===== config.mk =====
export PLATFORM = ihp-sg13g2
export DESIGN_NAME = nios_pio_gen
export DESIGN_NICKNAME = d
export VERILOG_FILES = /design/src/rtl/nios_pio_gen.sv
export SDC_FILE = /design/constraint.sdc
export NUM_CORES = 1
export LEC_CHECK = 0
export BUFFER_PORTS_ARGS = -buffer_cell sg13g2_buf_4
export CAP_MARGIN = 20
export CORE_MARGIN = 18
export CORE_UTILIZATION = 40
export CTS_BUF_LIST = sg13g2_buf_2
export DETAILED_ROUTE_END_ITERATION = 12
export PLACE_DENSITY = 0.75
export SYNTH_ARGS = -nofsm -noshare
export SYNTH_HDL_FRONTEND = slang
export SYNTH_SLANG_ARGS = --single-unit

===== constraint.sdc =====
create_clock -name clk -period 2.5 [get_ports clk]
set_clock_uncertainty 0.15 [all_clocks]
set_input_delay 0 -clock clk [delete_from_list [all_inputs] [get_ports clk]]
set_output_delay 0 -clock clk [all_outputs]
set_load 0.05 [all_outputs]

===== src/rtl/nios_pio_gen.sv =====
// Avalon-MM parallel I/O slave: per-bit direction, atomic set/clear, synchronised inputs,
// edge capture and maskable irq. Define NIOS_PIO_BITCLR_EN for write-1-to-clear edge capture.
module nios_pio_gen #(
   parameter int          WIDTH     = 8,
   parameter logic [31:0] DIR_RESET = 32'h0,
   parameter logic [31:0] OUT_RESET = 32'h0,
   parameter int          EDGE_TYPE = 0
) (
   input  logic             clk,
   input  logic             reset_n,
   input  logic [2:0]       address,
   input  logic             chipselect,
   input  logic             write_n,
   input  logic [31:0]      writedata,
   output logic [31:0]      readdata,
   input  logic [WIDTH-1:0] in_port,
   output logic [WIDTH-1:0] out_port,
   output logic [WIDTH-1:0] oe_port,
   output logic             irq
);

   logic             wr_en;
   logic [WIDTH-1:0] wd;
   logic [WIDTH-1:0] data_out;
   logic [WIDTH-1:0] dir;
   logic [WIDTH-1:0] irq_mask;
   logic [WIDTH-1:0] edge_capture;
   logic [WIDTH-1:0] sync_meta;
   logic [WIDTH-1:0] sync_in;
   logic [WIDTH-1:0] prev_in;
   logic [WIDTH-1:0] edge_det;
   logic [WIDTH-1:0] ec_clr;
   logic [31:0]      rd_mux;
   logic             unused_wd;

   assign wr_en     = chipselect & ~write_n;
   assign wd        = writedata[WIDTH-1:0];
   assign unused_wd = ^writedata;

   generate
      if (EDGE_TYPE == 1) begin : g_fall
         assign edge_det = ~sync_in & prev_in;
      end else if (EDGE_TYPE == 2) begin : g_any
         assign edge_det = sync_in ^ prev_in;
      end else begin : g_rise
         assign edge_det = sync_in & ~prev_in;
      end
   endgenerate

`ifdef NIOS_PIO_BITCLR_EN
   assign ec_clr = (wr_en && address == 3'd3) ? wd : '0;
`else
   assign ec_clr = {WIDTH{wr_en && address == 3'd3}};
`endif

   always_ff @(posedge clk or negedge reset_n) begin
      if (!reset_n) begin
         data_out <= OUT_RESET[WIDTH-1:0];
         dir      <= DIR_RESET[WIDTH-1:0];
         irq_mask <= '0;
      end else if (wr_en) begin
         case (address)
            3'd0:    data_out <= wd;
            3'd1:    dir      <= wd;
            3'd2:    irq_mask <= wd;
            3'd4:    data_out <= data_out | wd;
            3'd5:    data_out <= data_out & ~wd;
            default: ;
         endcase
      end
   end

   // Two-flop synchroniser, then one delay stage for edge comparison
   always_ff @(posedge clk or negedge reset_n) begin
      if (!reset_n) begin
         sync_meta <= '0;
         sync_in   <= '0;
         prev_in   <= '0;
      end else begin
         sync_meta <= in_port;
         sync_in   <= sync_meta;
         prev_in   <= sync_in;
      end
   end

   // A new edge overrides a simultaneous clear on the same bit
   always_ff @(posedge clk or negedge reset_n) begin
      if (!reset_n) begin
         edge_capture <= '0;
         irq          <= 1'b0;
      end else begin
         edge_capture <= (edge_capture & ~ec_clr) | edge_det;
         irq          <= |(edge_capture & irq_mask);
      end
   end

   always_comb begin
      rd_mux = '0;
      case (address)
         3'd0:    rd_mux[WIDTH-1:0] = (sync_in & ~dir) | (data_out & dir);
         3'd1:    rd_mux[WIDTH-1:0] = dir;
         3'd2:    rd_mux[WIDTH-1:0] = irq_mask;
         3'd3:    rd_mux[WIDTH-1:0] = edge_capture;
         default: rd_mux = '0;
      endcase
   end

   always_ff @(posedge clk or negedge reset_n) begin
      if (!reset_n) readdata <= '0;
      else          readdata <= rd_mux;
   end

   assign out_port = data_out;
   assign oe_port  = dir;

endmodule


==> metrics.txt <==
status finished with violations; violated checks max-fanout violations; Fmax 0.521 GHz; Worst setup EP type flop; unrepaired setup endpoints after global routing no; Initial Utilization 40.7%; Metal2 wire length 4760 um; Total Die Area 21700 sq um; DRT Pass-1 Iters 4; Synth cell types 26; Combinational Power Share between 15 and 20%; Clk Latency, worst-skew pair 330 ps; DR WL Metal4 145 um; max-fanout violation count 1; FP Rows 29; initial antenna violation count 0; CP required 2550 ps; worst reg2reg startpoint oe_port[0]$_DFFE_PN0P_; Bufs on Longest Clock Path 2; Synth Instances 249; H-tree depth 4; final setup vio count 0; most frequent cells in the layout dfrbpq_1, buf_4, inv_1; Crit Path Class in -> reg; final slew viol count 0; first-pass GRT wire length around 14000 um; Period minus WS final 1920 ps; synth warn 1; die height 147 um; Clk pwr share 16.8%; Sw Ratio between 20% and 30%; pre-CTS worst setup slack ~1100 ps; Post-DP HPWL 6700 um; share of cells above drive strength 1 around 18%; tap cells 0; post-cts resize count 0; PwrDens 366 nW/um^2; r2r setup slk roughly 1600 ps; CTS Root Cell buf_2; Util after Layout 52.8%; final setup margin around 580 ps; hold path start write_n; Seq pwr share between 60% and 70%; top post-synthesis cells by area dfrbpq_1, mux2_1, a22oi_1; Sink Count 65; Max transition margin approximately three quarters; final hold viol count 0; largest net degree at the start of global routing 17; P_sw 0.533 mW; vias per cell 5.33; post-CTS setup repair buffer count 0; sequential area share after synthesis 64.4%; final antenna-violating net count 0; DR WL Metal3 4240 um; Pint 1.82 mW; Routed WL between 9000 and 10000 um; LEAKAGE slightly above 400 nW; most common cell after layout, fill and taps aside dfrbpq_1; Worst EP arrival 1970 ps; Clock Pin Slew Worst Setup and Hold Paths 70 ps; Starting DRT DRC Count 115; Final period util 76.7%; Yosys top cell by area dfrbpq_1; count of input and output buffers 47; total CTS buffers 17; FILL cells between 600 and 700; TNS Setup 0 ps; crit path max fanout 8; Hold WS between 20 and 30 ps; Nets 402; flops & latches, synth between 60 and 70; ant diodes 0; CTS tree done; Hold-fix buffers, CTS 33; gr ovfl total 0; VDD IR-drop max 4080 uV; Netlist Area Pre-Place 4940 sq um; vias in the first global route 2149; routed len/inst ~25 um; Ports 96; Syn Area/Cell 19.9 sq um; gpl congestion 0.525; Yosys top cell area share ~64%; Die X between 100 and 150 um; Core Footprint 12200 sq um; worst min-delay path category in -> reg; Area growth, synth to finish 29.9%; Worst Max-Slew Pin Slew 608 ps; CP Launch Point address[0]; # Max-Cap Violations 0; Worst setup SP type primary input; vias 1962; DRC 0; Global Route Usage Sum 6.12%
[power groups by stage]
stage          Combinational, mW  Clock, mW  Sequential [mW]
6_report                   0.400      0.396             1.55
5_1_grt                    0.426      0.457             1.56
4_1_cts                    0.401      0.406             1.55
3_5_place_dp               0.370          0             1.57
3_3_place_gp               0.366          0             1.57
2_1_floorplan              0.150          0             1.65
[kinds of logic after synthesis]
group,after synthesis,share of synthesized area [%]
AND/OR/NAND/NOR,54,9.73
buffers and inverters,55,7.96
flip-flops,65,64.4
AO/OA/AOI/OAI,57,11.5
other,1,0.147
multiplexers,17,6.24
[critical path: stages]
cell and delay, ps:
dlygate4sd3_1 350, buf_4 110, buf_1 180, inv_2 70, nor4_2 160, dlygate4sd3_1 410, buf_1 190, nand2_1 90
dlygate4sd3_1 390, o21ai_1 40
[layout make-up]
type / instances / area (sq um) / share of cell area [%]
Sequential cell: 65 / 3180 / 49.6
Timing Repair Buffer: 99 / 1360 / 21.2
Multi-Input combinational cell: 128 / 1360 / 21.2
Tie cell: 24 / 174 / 2.71
Clock buffer: 17 / 154 / 2.40
Inverter: 20 / 111 / 1.72
Clock inverter: 15 / 81.6 / 1.27
[metal layers]
layer	vias to the layer above	GRT usage (%)	share of wire, %
Metal3	28	9.98	46
Metal5	-	0	0
Metal1	1076	-	-
Metal4	0	0.107	1.6
Metal2	858	15.0	52
[Yosys cell counts (all sizes together)]
cell type / n
a21oi: 19
a221oi: 2
a22oi: 23
and2: 5
and4: 1
buf: 35
dfrbpq: 65
inv: 20
mux2: 17
nand2: 17
nand2b: 6
nand3b: 2
nand4: 2
nor2: 11
nor2b: 4
nor3: 3
nor4: 1
o21ai: 13
or2: 2
tielo: 1
[registers in the layout, summed over array words and instances, names as in the netlist]
signal / count
edge_capture: 8
irq_mask: 8
oe_port: 8
out_port: 8
prev_in: 8
readdata: 8
sync_in: 8
sync_meta: 8
irq: 1
[final timing paths]
path                                            to  cells past startpoint
max                         oe_port[0]$_DFFE_PN0P_                     10
max in group asynchronous     sync_in[3]$_DFF_PN0_                      5
min reg2reg                   sync_in[6]$_DFF_PN0_                      0
min in group asynchronous  out_port[6]$_DFFE_PN0P_                      2
min                        out_port[3]$_DFFE_PN0P_                      5
max reg2reg                  readdata[0]$_DFF_PN0_                      4
[through the flow]
step / power (mW) / std cells / cell area [sq um]
floorplan: 1.80 / 272 / 5110
global placement: 1.94 / 303 / 5650
detailed placement: 1.94 / 303 / 5650
CTS: 2.36 / 368 / 6420
global route: 2.45 / 368 / 6420
finish: 2.35 / 368 / 6420
Power figures use the tool's default switching activity.
